### src/rtl/ladner_fischer_approx_pipe_if.sv
// Operand/result stream bundle for the approximate Ladner-Fischer adder pipeline.
interface ladner_fischer_approx_pipe_if #(
   parameter int unsigned WIDTH = 16
);
   logic             in_valid;
   logic             in_ready;
   logic [WIDTH-1:0] a;
   logic [WIDTH-1:0] b;
   logic             carry_in;
   logic             approx_en;
   logic             out_valid;
   logic             out_ready;
   logic [WIDTH:0]   sum;
   logic             mismatch;

   // Producer/consumer side (drives operands, accepts results)
   modport master (
      output in_valid, a, b, carry_in, approx_en, out_ready,
      input  in_ready, out_valid, sum, mismatch
   );

   // Adder side
   modport slave (
      input  in_valid, a, b, carry_in, approx_en, out_ready,
      output in_ready, out_valid, sum, mismatch
   );
endinterface

### src/rtl/ladner_fischer_approx_pipe.sv
// Parametrised approximate/exact Ladner-Fischer adder with a valid/ready
// pipeline and an on-line saturating mismatch counter.
module ladner_fischer_approx_pipe #(
   parameter int unsigned WIDTH  = 16,
   parameter int unsigned K      = 6,
   parameter int unsigned STAGES = 2,
   parameter int unsigned CNT_W  = 16
) (
   input  logic                         clk,
   input  logic                         rst,
   ladner_fischer_approx_pipe_if.slave  bus,
   input  logic                         err_clr,
   output logic [CNT_W-1:0]             err_cnt
);

   localparam int unsigned LVL     = (WIDTH > 1) ? $clog2(WIDTH) : 1;
   localparam int          KI      = int'(K);
   localparam int unsigned LAST    = STAGES - 1;
   localparam logic [CNT_W-1:0] CNT_MAX = '1;

   // Sparse minimum-depth prefix tree: returns group generate G[0..i] per bit.
   function automatic logic [WIDTH-1:0] lf_prefix(input logic [WIDTH-1:0] g_in,
                                                  input logic [WIDTH-1:0] p_in);
      logic [WIDTH-1:0] g;
      logic [WIDTH-1:0] p;
      logic [WIDTH-1:0] gn;
      logic [WIDTH-1:0] pn;
      int               j;
      g = g_in;
      p = p_in;
      for (int l = 0; l < int'(LVL); l++) begin
         gn = g;
         pn = p;
         for (int i = 0; i < int'(WIDTH); i++) begin
            if (((i >> l) & 1) == 1) begin
               // last node of the preceding aligned block of size 2^l
               j     = ((i >> l) << l) - 1;
               gn[i] = g[i] | (p[i] & g[j]);
               pn[i] = p[i] & p[j];
            end
         end
         g = gn;
         p = pn;
      end
      return g;
   endfunction

   logic [WIDTH-1:0] w_p;
   logic [WIDTH-1:0] w_g;
   logic [WIDTH-1:0] w_gx;
   logic [WIDTH-1:0] w_c_exa;
   logic [WIDTH-1:0] w_c_apx;
   logic [WIDTH-1:0] w_ga;
   logic [WIDTH-1:0] w_pa;
   logic [WIDTH:0]   w_sum_exa;
   logic [WIDTH:0]   w_sum_apx;
   logic [WIDTH:0]   w_sum_sel;
   logic             w_mismatch;
   logic             w_adv;
   logic             w_count;

   logic [STAGES-1:0]            r_vld;
   logic [STAGES-1:0]            r_apx;
   logic [STAGES-1:0]            r_mis;
   logic [STAGES-1:0][WIDTH:0]   r_sum;
   logic [CNT_W-1:0]             r_err_cnt;

   assign w_p = bus.a ^ bus.b;
   assign w_g = bus.a & bus.b;

   // Fold carry_in into bit 0 generate so the prefix tree yields true carries
   always_comb begin
      w_gx    = w_g;
      w_gx[0] = w_g[0] | (w_p[0] & bus.carry_in);
   end

   assign w_c_exa   = lf_prefix(w_gx, w_p);
   assign w_sum_exa = {w_c_exa[WIDTH-1], w_p ^ {w_c_exa[WIDTH-2:0], bus.carry_in}};

   // Approximate carries: low K bits keep only local generate; the upper region
   // is a prefix over bits K.. seeded with c_{K-1} = g_{K-1}
   always_comb begin
      w_ga = '0;
      w_pa = '0;
      for (int i = 0; i < int'(WIDTH); i++) begin
         if (i == KI - 1) begin
            w_ga[i] = w_g[i];
         end else if (i >= KI) begin
            w_ga[i] = w_gx[i];
            w_pa[i] = w_p[i];
         end
      end
      w_c_apx = lf_prefix(w_ga, w_pa);
      for (int i = 0; i < int'(WIDTH); i++) begin
         if (i < KI) begin
            w_c_apx[i] = w_g[i];
         end
      end
   end

   assign w_sum_apx  = {w_c_apx[WIDTH-1], w_p ^ {w_c_apx[WIDTH-2:0], bus.carry_in}};
   assign w_mismatch = (w_sum_apx != w_sum_exa);
   assign w_sum_sel  = bus.approx_en ? w_sum_apx : w_sum_exa;

   // Single global advance: everything moves unless a result is stuck at the output
   assign w_adv        = !r_vld[LAST] | bus.out_ready;
   assign bus.in_ready = w_adv;

   // Result pipeline; bubbles shift along with valid beats
   always_ff @(posedge clk) begin
      if (rst) begin
         r_vld <= '0;
         r_apx <= '0;
         r_mis <= '0;
         r_sum <= '0;
      end else if (w_adv) begin
         r_vld[0] <= bus.in_valid;
         r_apx[0] <= bus.approx_en;
         r_mis[0] <= w_mismatch;
         r_sum[0] <= w_sum_sel;
         for (int s = 1; s < int'(STAGES); s++) begin
            r_vld[s] <= r_vld[s-1];
            r_apx[s] <= r_apx[s-1];
            r_mis[s] <= r_mis[s-1];
            r_sum[s] <= r_sum[s-1];
         end
      end
   end

   assign w_count = r_vld[LAST] & bus.out_ready & r_apx[LAST] & r_mis[LAST];

   // Saturating count of delivered approximate beats that differ from exact; clear wins
   always_ff @(posedge clk) begin
      if (rst) begin
         r_err_cnt <= '0;
      end else if (err_clr) begin
         r_err_cnt <= '0;
      end else if (w_count && (r_err_cnt != CNT_MAX)) begin
         r_err_cnt <= r_err_cnt + CNT_W'(1);
      end
   end

   assign bus.out_valid = r_vld[LAST];
   assign bus.sum       = r_sum[LAST];
   assign bus.mismatch  = r_mis[LAST];
   assign err_cnt       = r_err_cnt;

endmodule

### src/flat_wrapper.sv
// flat-port wrapper written by rule: the top's interface ports become plain ports
module ladner_fischer_approx_pipe_flat 
#(
   parameter int unsigned WIDTH  = 16,
   parameter int unsigned K      = 6,
   parameter int unsigned STAGES = 2,
   parameter int unsigned CNT_W  = 16
)
  (clk, rst, err_clr, err_cnt, bus_in_valid, bus_a, bus_b, bus_carry_in, bus_approx_en, bus_out_ready, bus_in_ready, bus_out_valid, bus_sum, bus_mismatch);
  ladner_fischer_approx_pipe_if #(.WIDTH(WIDTH)) bus_i ();
  input  logic clk;
  input  logic rst;
  input  logic err_clr;
  output logic [CNT_W-1:0] err_cnt;
  input wire logic [$bits(bus_i.in_valid)-1:0] bus_in_valid;
  input wire logic [$bits(bus_i.a)-1:0] bus_a;
  input wire logic [$bits(bus_i.b)-1:0] bus_b;
  input wire logic [$bits(bus_i.carry_in)-1:0] bus_carry_in;
  input wire logic [$bits(bus_i.approx_en)-1:0] bus_approx_en;
  input wire logic [$bits(bus_i.out_ready)-1:0] bus_out_ready;
  output wire logic [$bits(bus_i.in_ready)-1:0] bus_in_ready;
  output wire logic [$bits(bus_i.out_valid)-1:0] bus_out_valid;
  output wire logic [$bits(bus_i.sum)-1:0] bus_sum;
  output wire logic [$bits(bus_i.mismatch)-1:0] bus_mismatch;
  assign bus_i.in_valid = bus_in_valid;
  assign bus_i.a = bus_a;
  assign bus_i.b = bus_b;
  assign bus_i.carry_in = bus_carry_in;
  assign bus_i.approx_en = bus_approx_en;
  assign bus_i.out_ready = bus_out_ready;
  assign bus_in_ready = bus_i.in_ready;
  assign bus_out_valid = bus_i.out_valid;
  assign bus_sum = bus_i.sum;
  assign bus_mismatch = bus_i.mismatch;
  ladner_fischer_approx_pipe #(.WIDTH(WIDTH), .K(K), .STAGES(STAGES), .CNT_W(CNT_W)) u_core (.clk(clk), .rst(rst), .bus(bus_i), .err_clr(err_clr), .err_cnt(err_cnt));
endmodule
### config.mk
export PLATFORM = ihp-sg13g2
export DESIGN_NAME = ladner_fischer_approx_pipe_flat
export DESIGN_NICKNAME = d
export VERILOG_FILES = /design/src/rtl/ladner_fischer_approx_pipe_if.sv /design/src/rtl/ladner_fischer_approx_pipe.sv /design/src/flat_wrapper.sv
export SDC_FILE = /design/constraint.sdc
export NUM_CORES = 1
export LEC_CHECK = 0
export ABC_CLOCK_PERIOD_IN_PS = 3100
export BUFFER_PORTS_ARGS = -buffer_cell sg13g2_buf_2
export CORE_UTILIZATION = 45
export CTS_CLUSTER_SIZE = 8
export DETAILED_ROUTE_END_ITERATION = 6
export PLACE_DENSITY = 0.68
export SLEW_MARGIN = 15
export SYNTH_ARGS = -nofsm -noshare
export SYNTH_HDL_FRONTEND = slang
export SYNTH_SLANG_ARGS = --single-unit
### constraint.sdc
create_clock -name clk -period 3.1 [get_ports clk]
set_input_delay 0.31 -clock clk [delete_from_list [all_inputs] [get_ports clk]]
set_output_delay 0.31 -clock clk [all_outputs]
set_load 0.01 [all_outputs]
* Word-level counts from Yosys, hierarchy flattened
Cells that the tools add are included.
** Storage, ports and cells
- Flip-flop bits (word level) :: 56
- Output and inout port bits :: 36
** Cells by class
- Multiplexer cells :: 1
- Bitwise operators :: 111
- Reductions and logical operators :: 3
- Equal/unequal tests :: 2
- Add/sub/neg operators :: 1
** Operator list (count)
- 1-bit AND :: 63
- 16-bit bitwise XOR :: 3
- 1-bit bitwise OR :: 44
- 17-bit 2-to-1 mux :: 1
- 17-bit != test :: 1
- 16-bit by 1-bit adder with 16-bit output (second input constant) :: 1
- 16-bit AND :: 1
- 16-bit != test (second input constant) :: 1
- 2-bit OR reduction :: 1
- 1-bit logical AND :: 1
- 1-bit logical NOT :: 1

* Logic depth before layout (Yosys ltp)
Gate-level depths: netlist (run 1).
- Depth after elaboration :: 13
- Gate-level depth with buffers :: 10
- Gate-level depth less buffers :: 9

* Least setup slack after synthesis (run 1)
Ideal clock, no wire load.
- Path kind :: input -> register
- Start point :: in bus_b[0]
- End point :: reg u_core.r_sum[15] in the netlist's numbering
- Setup slack :: 1.451 ns
- Stages :: 9
- Path buffers :: 0
- Arrival time :: 1.509 ns
- Cells stage by stage :: a21oi_2 or3_1 o21ai_1 nand3_1 a221oi_1 nand2_1 nand4_1 mux2_1 a221oi_1
** Between the ends
- Word-level cells in the longest chain between the ends :: 13
** Ends and longest elaborated chain
- from (decl) :: line flat_wrapper.sv:17 : input wire logic [$bits(bus_i.b)-1:0] bus_b;
- 16-bit bitwise XOR :: line ladner_fischer_approx_pipe.sv:68 : assign w_p = bus.a ^ bus.b;
- 1-bit AND :: line ladner_fischer_approx_pipe.sv:74 : w_gx[0] = w_g[0] | (w_p[0] & bus.carry_in);
- 1-bit bitwise OR (*) :: line ladner_fischer_approx_pipe.sv:74
- 1-bit AND (*) :: line ladner_fischer_approx_pipe.sv:38 : gn[i] = g[i] | (p[i] & g[j]);
- 1-bit bitwise OR (*) :: line ladner_fischer_approx_pipe.sv:38
- 1-bit AND (*) :: line ladner_fischer_approx_pipe.sv:38
- 1-bit bitwise OR (*) :: line ladner_fischer_approx_pipe.sv:38
- 1-bit AND (*) :: line ladner_fischer_approx_pipe.sv:38
- 1-bit bitwise OR (*) :: line ladner_fischer_approx_pipe.sv:38
- 1-bit AND (*) :: line ladner_fischer_approx_pipe.sv:38
- 1-bit bitwise OR (*) :: line ladner_fischer_approx_pipe.sv:38
- 16-bit bitwise XOR (*) :: line ladner_fischer_approx_pipe.sv:78 : assign w_sum_exa = {w_c_exa[WIDTH-1], w_p ^ {w_c_exa[WIDTH-2:0], bus.carry_in}};
- 17-bit 2-to-1 mux (*) :: line ladner_fischer_approx_pipe.sv:103 : assign w_sum_sel = bus.approx_en ? w_sum_apx : w_sum_exa;
- to (signal, indexed assignment) :: line ladner_fischer_approx_pipe.sv:125 : r_sum[s] <= r_sum[s-1];
- to (decl) :: line ladner_fischer_approx_pipe.sv:65 : logic [STAGES-1:0][WIDTH:0] r_sum;
Every way passes the cells marked *; elsewhere a longest branch is shown, timed or not.
A chain may end at the register's enable or synchronous reset.

* Worst setup path after layout (run 1)
Same ends and word-level chain as after synthesis.

==> impl_metrics.csv, run 1 <==
group,metric,value,unit
detailed_routing,dr.pass1.iters,4,
detailed_routing,num_vias,2944,
die,core.rowCount,30,
synth,yosysUniqueCellTypes,29,
die,pin_count,75,
timing,hold_violations,0,
cts,clkTransAtPathRegs,50,ps
synth,ys_seq_area_frac,0.447,
cts,cts_hold_buffers,0,
timing,setup_tns,0,ps
grt,overflow,0,
timing,period_share,0.551,
min_path,hold_class,"input port to register",
synth,yosys.area.top_type,"dfrbpq_1",
power,p_clk_frac,0.165,
power,p_int,1230,uW
timing,slew_headroom,0.847,
die,chipWidth,152,um
die,core,0.0132,mm2
finish,fillCellCount,748,
critical_path,setup.worst_path.start_class,"input port",
critical_path,worstPathRequired,3200,ps
synth,postSynthCellCount,426,
cts,clock_path_buffers,2,
critical_path,rrSetupSlack,1450,ps
cts,cts_setup_buffers,0,
die,start_util,0.465,
critical_path,crit_type,"input port to register",
die,dieArea,0.0230,mm2
detailed_routing,metal2_length,5830,um
detailed_routing,ant_nets,0,
detailed_routing,wl,10700,um
critical_path,critPathCaptureType,"register",
timing,fin_skew,2.50,ps
detailed_routing,drt-initial-drc-count,123,
finish,syn_to_final_growth,17.9,%
timing,rsz0062_at_grt,"no",
critical_path,cp_max_fo,6,
cts,cts_sinks,56,
synth,yosys-top-cells-area,"dfrbpq_1, nand2_1, a21oi_1, xnor2_1, xor2_1",
timing,slew_viol_final,0,
detailed_routing,wl_metal4,54,um
detailed_routing,avgViaCountPerCell,5.35,
grt,grt_pass1_wl,17700,um
finish,final_area,0.00723,mm2
place,placed_area,0.00710,mm2
place,gp_congestion,0.515,
detailed_routing,drc,0,
synth,netlist_top_cells_count,"nand2_1, dfrbpq_1, a21oi_1, nor2_1, buf_1",
timing,holdWs,249,ps
cts,cts_tree,"done",
run,drv_cap,0,
synth,synth_top_cell_area_share,0.447,
finish,antenna_cells,0,
synth,ys_ff_latch,56,
finish,drive_gt1_frac,0.158,
cts,htree_levels,3,
grt,grt_usage,0.0645,
synth,synthFlopType,"dfrbpq_1",
synth,synth_area,0.00613,mm2
power,p_comb_frac,0.135,
timing,finalSetupViolCount,0,
detailed_routing,wl_per_cell,19.5,um
finish,finish.net_count,591,
die,die_height,152,um
timing,fmax,585,MHz
timing,worst_slew_pin_slew,382,ps
power,leakagePower,0.401,uW
power,power.density,208,mW/mm2
synth,ys_warn_count,1,
synth,yosysMostFrequentCell,"nand2_1",
status,outcome,"finished clean",
power,seqPwrFrac,0.699,
cts,cts_root_buf,"buf_4",
detailed_routing,wl_metal3,4840,um
cts,clock_latency,230,ps
place,io_buffer_count,74,
timing,drv_fanout,0,
grt,grt_pass1_vias,3072,
cts,cts.repair.resized,0,
grt,grt_max_degree,9,
die,taps,0,
place,dpl.hpwl,8810,um
synth,synth.avg_cell_area,14.4,um2
grt,antenna_found_initial,0,
critical_path,critPathArrivalTime,1810,ps
timing,post-route-min-period,1710,ps
power,swShare,0.182,
cts,cts_buffers,9,
power,p_switching,274,uW
finish,postLayoutCoreUtil,0.549,
power,ir_drop,0.00244,V
## logic make-up (layout without fill, tap and decap cells)
| group | Yosys count | count (layout) | share of synthesized area |
|---|---|---|---|
| and+or+nand+nor | 176 | 176 | 0.235 |
| AOI/OAI and AO/OA | 97 | 97 | 0.156 |
| DFF | 56 | 56 | 0.447 |
| buffers and inverters | 53 | 122 | 0.0568 |
| xor gates and xnor gates | 40 | 40 | 0.0947 |
| muxes | 3 | 3 | 0.00888 |
| other | 1 | 56 | 0.00118 |
## worst max-delay path, cell delays in order
cell	delay [ps]
buf_2	80
a21oi_2	60
or3_1	170
o21ai_1	100
nand3_1	210
a221oi_1	380
nand2_1	110
nand4_1	100
mux2_1	180
a221oi_1	120
## routing by layer
metal | up-vias | share of wire | GRT usage
Metal3 | 18 | 0.45 | 0.102
Metal5 | - | 0 | 0
Metal1 | 1645 | - | -
Metal4 | 0 | 0.0050 | 0
Metal2 | 1281 | 0.54 | 0.164
## final timing paths
kind / to / cells after the start / from
min: u_core.r_vld[0] / 3 / bus_in_valid
max reg2reg: u_core.err_cnt[9] / 9 / u_core.err_cnt[5]
min reg2reg: u_core.bus.sum[1] / 2 / u_core.bus.sum[1]
max: u_core.r_sum[15] / 10 / bus_b[0]
## placed cells by master, fill, tap and decap left out, drive strengths merged
cell type / n
nor2: 37
inv: 20
a221oi: 7
nand3: 11
nor4: 1
o21ai: 29
a21oi: 52
and3: 4
and2: 4
mux2: 3
tiehi: 56
buf: 102
nand2b: 3
nor3: 13
dfrbpq: 56
nand4: 4
nor2b: 6
or3: 4
a21o: 4
nand2: 82
and4: 1
xor2: 19
a22oi: 5
nand3b: 3
or2: 3
xnor2: 21
## flip-flops by register name (all words and copies together), names as in the netlist
name / count
u_core.r_apx: 2
u_core.bus.sum: 17
u_core.r_mis: 2
u_core.r_vld: 2
u_core.r_sum: 17
u_core.err_cnt: 16
## power by group through the flow
stage,Clock [uW],Combinational [uW],Sequential (uW)
2_1_floorplan,0,139,1060
3_3_place_gp,0,199,1070
3_5_place_dp,0,204,1070
4_1_cts,261,205,1050
5_1_grt,285,231,1060
6_report,249,204,1050
## through the flow
step	instances	power, uW	setup WS, ps
finish	550	1510	1390
floorplan	481	1200	1450
global route	550	1570	1220
detailed placement	541	1270	1150
global placement	541	1270	1200
CTS	550	1520	1410
## cell type report
cell class,instances,area [um2],area share
clock buffer,9,131,0.0181
inverter,20,109,0.0151
multi-input combinational,316,3030,0.419
sequential,56,2740,0.379
tie,56,406,0.0562
timing repair buffer,93,809,0.112
Power figures use the tool's default switching activity.
==> run 2: changes to the inputs <==
--- a/config.mk
+++ b/config.mk
@@ -5,7 +5,7 @@
 export SDC_FILE = /design/constraint.sdc
 export NUM_CORES = 1
 export LEC_CHECK = 0
-export ABC_CLOCK_PERIOD_IN_PS = 3100
+export ABC_CLOCK_PERIOD_IN_PS = 1600
 export BUFFER_PORTS_ARGS = -buffer_cell sg13g2_buf_2
 export CORE_UTILIZATION = 45
 export CTS_CLUSTER_SIZE = 8
==> constraint.sdc (replaced) <==
create_clock -name clk -period 1.6 [get_ports clk]
set_input_delay 0.16 -clock clk [delete_from_list [all_inputs] [get_ports clk]]
set_output_delay 0.16 -clock clk [all_outputs]
set_load 0.01 [all_outputs]
==> impl_metrics.csv, run 2 (synthesized netlist as in run 1, its figures left out) <==
group,metric,value,unit
die,start_util,0.465,
detailed_routing,drt-initial-drc-count,136,
cts,cts_hold_buffers,0,
timing,hold_violations,0,
timing,drv_fanout,0,
grt,overflow,0,
timing,post-route-min-period,1480,ps
critical_path,worstPathRequired,1720,ps
critical_path,slowest_stage,"dfrbpq_1",
critical_path,setup.worst_path.start_class,"register",
power,power.density,400,mW/mm2
finish,syn_to_final_growth,19.5,%
cts,cts_buffers,9,
die,die_height,152,um
critical_path,crit_chain,"and2_1 -> nand4_1 -> nor3_2 -> and3_1 -> a21oi_2 -> buf_1 -> and3_1 -> nand2_1 -> xor2_1 -> nor2_1",
timing,slew_viol_final,0,
timing,period_share,0.924,
finish,fillCellCount,786,
critical_path,max_stage_delay,220,ps
grt,grt_max_degree,9,
run,drv_cap,0,
finish,final_cell_mix,"nand2_1, buf_2, dfrbpq_1, tiehi, a21oi_1",
die,pin_count,75,
detailed_routing,wl_per_cell,19.6,um
finish,final_common_cell,"nand2_1",
place,gp_congestion,0.515,
critical_path,critPathArrivalTime,1600,ps
timing,fin_skew,4.82,ps
die,taps,0,
finish,drive_gt1_frac,0.162,
critical_path,crit_type,"register to register",
grt,grt_usage,0.0645,
cts,clock_path_buffers,2,
power,leakagePower,0.387,uW
detailed_routing,ant_nets,0,
timing,fmax,676,MHz
finish,finish.net_count,602,
min_path,hold_class,"input port to register",
die,core.rowCount,30,
power,ir_drop,0.00677,V
place,io_buffer_count,74,
place,dpl.hpwl,8880,um
detailed_routing,dr.pass1.iters,4,
cts,cts_tree,"done",
detailed_routing,drc,0,
place,placed_area,0.00716,mm2
die,dieArea,0.0230,mm2
critical_path,cp_max_fo,4,
detailed_routing,num_vias,3004,
cts,cts_sinks,56,
status,outcome,"finished clean",
finish,antenna_cells,0,
cts,cts_root_buf,"buf_4",
grt,grt_pass1_vias,3146,
detailed_routing,wl,11000,um
timing,rsz0062_at_grt,"no",
die,chipWidth,152,um
grt,grt_pass1_wl,18000,um
timing,worst_slew_pin_slew,270,ps
cts,clkTransAtPathRegs,50,ps
critical_path,critPathCaptureType,"register",
grt,antenna_found_initial,0,
detailed_routing,avgViaCountPerCell,5.35,
timing,finalSetupViolCount,0,
critical_path,crit_path_frequent_cell,"and3_1",
timing,slew_headroom,0.892,
cts,clock_latency,230,ps
finish,final_area,0.00733,mm2
timing,holdWs,108,ps
die,core,0.0132,mm2
cts,htree_levels,3,
==> run 2: final timing paths <==
path | startpoint | end | slack [ps] | depth (start not counted)
setup reg to reg | u_core.err_cnt[5] | u_core.err_cnt[3] | 120 | 10
setup / recovery | u_core.err_cnt[5] | u_core.err_cnt[3] | 120 | 10
hold reg to reg | u_core.r_sum[0] | u_core.r_sum[0] | 300 | 2
hold / removal | bus_in_valid | u_core.r_vld[0] | 110 | 3
==> run 2: final cells by class <==
type / instances / area [um2] / share of cell area
clock buffer: 9 / 131 / 0.0178
timing repair buffer: 104 / 891 / 0.122
sequential: 56 / 2740 / 0.374
tie: 56 / 406 / 0.0555
inverter: 20 / 109 / 0.0149
multi-input combinational: 316 / 3050 / 0.416
==> run 2: what timing repair did <==
item                                    in CTS  in global routing
setup buffers                                0                  3
endpoints found under the setup margin       0                 12
gates resized for setup                      0                  3
==> run 2: stage by stage <==
step | power, uW | setup TNS, ps | setup WS, ps | util | cells
after floorplan | 2330 | 0 | 101 | - | 481
after global placement | 2460 | 0 | 24.7 | 0.544 | 549
after detailed placement | 2470 | -1.95 | -1.95 | 0.544 | 549
after CTS | 2950 | 0 | 3.46 | 0.553 | 558
after global routing | 3050 | 0 | 1.44 | 0.556 | 561
final | 2930 | 0 | 122 | 0.556 | 561
==> run 2: worst max-delay path: cells and delay by family, from the launching register on <==
kind	cells	cell delay [ps]
flip-flops	1	220
AND/OR/NAND/NOR	7	860
AO/OA/AOI/OAI	1	90
buffers and inverters	1	100
XOR/XNOR	1	100
==> run 2: per-layer routing <==
metal   vias to the layer above  global-route usage  wire [um]
Metal1                     1667                   -          -
Metal2                     1314               0.163       6040
Metal3                       23               0.102       4850
Metal4                        0                   0         88
Metal5                        -                   0          0
==> run 2: where the power goes <==
group / internal [uW] / total [uW] / switching (uW)
Combinational: 174 / 401 / 228
Sequential: 2010 / 2040 / 31.1
Clock: 208 / 488 / 280
Total: 2390 / 2930 / 539
==> run 3: changes to the inputs <==
--- a/config.mk
+++ b/config.mk
@@ -10,7 +10,7 @@
 export CORE_UTILIZATION = 45
 export CTS_CLUSTER_SIZE = 8
 export DETAILED_ROUTE_END_ITERATION = 6
-export PLACE_DENSITY = 0.68
+export PLACE_DENSITY = 0.69
 export SLEW_MARGIN = 15
 export SYNTH_ARGS = -nofsm -noshare
 export SYNTH_HDL_FRONTEND = slang
==> impl_metrics.csv, run 3 (synthesized netlist as in run 1, its figures left out) <==
group,metric,value,unit
critical_path,critPathCaptureType,"register",
die,taps,0,
cts,cts_sinks,56,
power,power.density,400,mW/mm2
min_path,hold_class,"input port to register",
cts,cts_hold_buffers,0,
grt,grt_usage,0.0638,
power,total_power,2930,uW
detailed_routing,avgViaCountPerCell,5.32,
status,outcome,"finished clean",
timing,setup_slack,142,ps
critical_path,worstPathRequired,1710,ps
cts,clock_latency,230,ps
timing,slew_headroom,0.891,
power,leakagePower,0.391,uW
critical_path,max_stage_delay,220,ps
detailed_routing,wl_metal3,4830,um
cts,clock_path_buffers,2,
critical_path,setup.worst_path.start_class,"register",
finish,syn_to_final_growth,19.3,%
detailed_routing,ant_nets,0,
cts,cts_root_buf,"buf_4",
timing,drv_fanout,0,
critical_path,crit_type,"register to register",
detailed_routing,num_vias,2975,
timing,slew_viol_final,0,
detailed_routing,metal2_length,5730,um
detailed_routing,wl_per_cell,19.1,um
timing,fin_skew,2.56,ps
timing,post-route-min-period,1460,ps
cts,cts_tree,"done",
finish,postLayoutCoreUtil,0.555,
die,chipWidth,152,um
detailed_routing,routed.top_layer,"Metal4",
finish,final_cell_mix,"nand2_1, buf_2, dfrbpq_1, tiehi, a21oi_1",
finish,finish.net_count,600,
place,gp_congestion,0.509,
grt,antenna_found_initial,0,
die,dieArea,0.0230,mm2
grt,grt_max_degree,9,
critical_path,slowest_stage,"dfrbpq_1",
finish,final_common_cell,"nand2_1",
finish,drive_gt1_frac,0.166,
die,core,0.0132,mm2
timing,finalSetupViolCount,0,
critical_path,crit_chain,"and2_1 -> nand4_1 -> nor3_2 -> and3_1 -> a21oi_1 -> nor2b_2 -> and4_1 -> xnor2_1 -> nor2_1",
die,start_util,0.465,
die,pin_count,75,
cts,cts_buffers,9,
detailed_routing,drc,0,
place,dpl.hpwl,8780,um
grt,grt_pass1_vias,3107,
cts,htree_levels,3,
timing,worst_slew_pin_slew,273,ps
timing,hold_violations,0,
timing,fmax,686,MHz
cts,clkTransAtPathRegs,50,ps
grt,grt_pass1_wl,17700,um
run,drv_cap,0,
place,io_buffer_count,74,
critical_path,cp_max_fo,7,
detailed_routing,dr.pass1.iters,4,
detailed_routing,drt-initial-drc-count,106,
finish,antenna_cells,0,
die,core.rowCount,30,
critical_path,critPathArrivalTime,1570,ps
detailed_routing,wl,10700,um
die,die_height,152,um
timing,period_share,0.912,
detailed_routing,wl_metal4,96,um
grt,overflow,0,
power,ir_drop,0.00544,V
place,preCtsSetupSlack,26.8,ps
run 3: cell types whose count changed in the layout (fill, tap and decap cells not counted):
cell,before,now
buf_2,75,78
a21oi_1,49,50
buf_1,29,24
a21oi_2,3,2
run 3: path summary, 6_finish.rpt:
kind	slack (ps)	endpoint	depth (start not counted)	startpoint
max	140	u_core.err_cnt[9]	9	u_core.err_cnt[5]
min	90	u_core.r_sum[11]	2	rst
max reg2reg	140	u_core.err_cnt[9]	9	u_core.err_cnt[5]
min reg2reg	290	u_core.r_vld[1]	2	u_core.r_vld[0]
run 3: metal layers:
layer   global-route usage  vias up
Metal4                   0        0
Metal3               0.105       30
Metal5                   0        -
Metal2               0.156     1283
Metal1                   -     1662
run 3: area by class of cell:
cell class / count / area [um2]
Tie cell: 56 / 406
Multi-Input combinational cell: 316 / 3040
Fill cell: 775 / 5860
Sequential cell: 56 / 2740
Clock buffer: 9 / 131
Inverter: 20 / 109
Timing Repair Buffer: 102 / 882
run 3: metrics by stage:
stage               cell area, um2  hold WS [ps]  TNS, ps  instances
finish                        7310          88.5        0        559
global route                  7310          75.8    -10.4        559
CTS                           7300          83.4        0        558
detailed placement            7170           283        0        549
global placement              7170           280        0        549
floorplan                     6530           270        0        481
run 3: worst max-delay path, delay by kind of cell, from the launching register on:
family | cells | cell delay [ps]
AO/OA/AOI/OAI | 1 | 100
XOR/XNOR | 1 | 90
flip-flops | 1 | 220
AND/OR/NAND/NOR | 7 | 930
run 3: timing repair:
item | in CTS | in global routing
resized for setup | 0 | 2
setup buffers | 0 | 1
hold endpoints to repair | 0 | 0
setup endpoints to repair | 0 | 10
run 3: power by group:
group          switching, uW  total [uW]  internal (uW)
sequential              30.3        2040           2010
clock                    277         484            207
combinational            226         400            174
total                    532        2930           2390
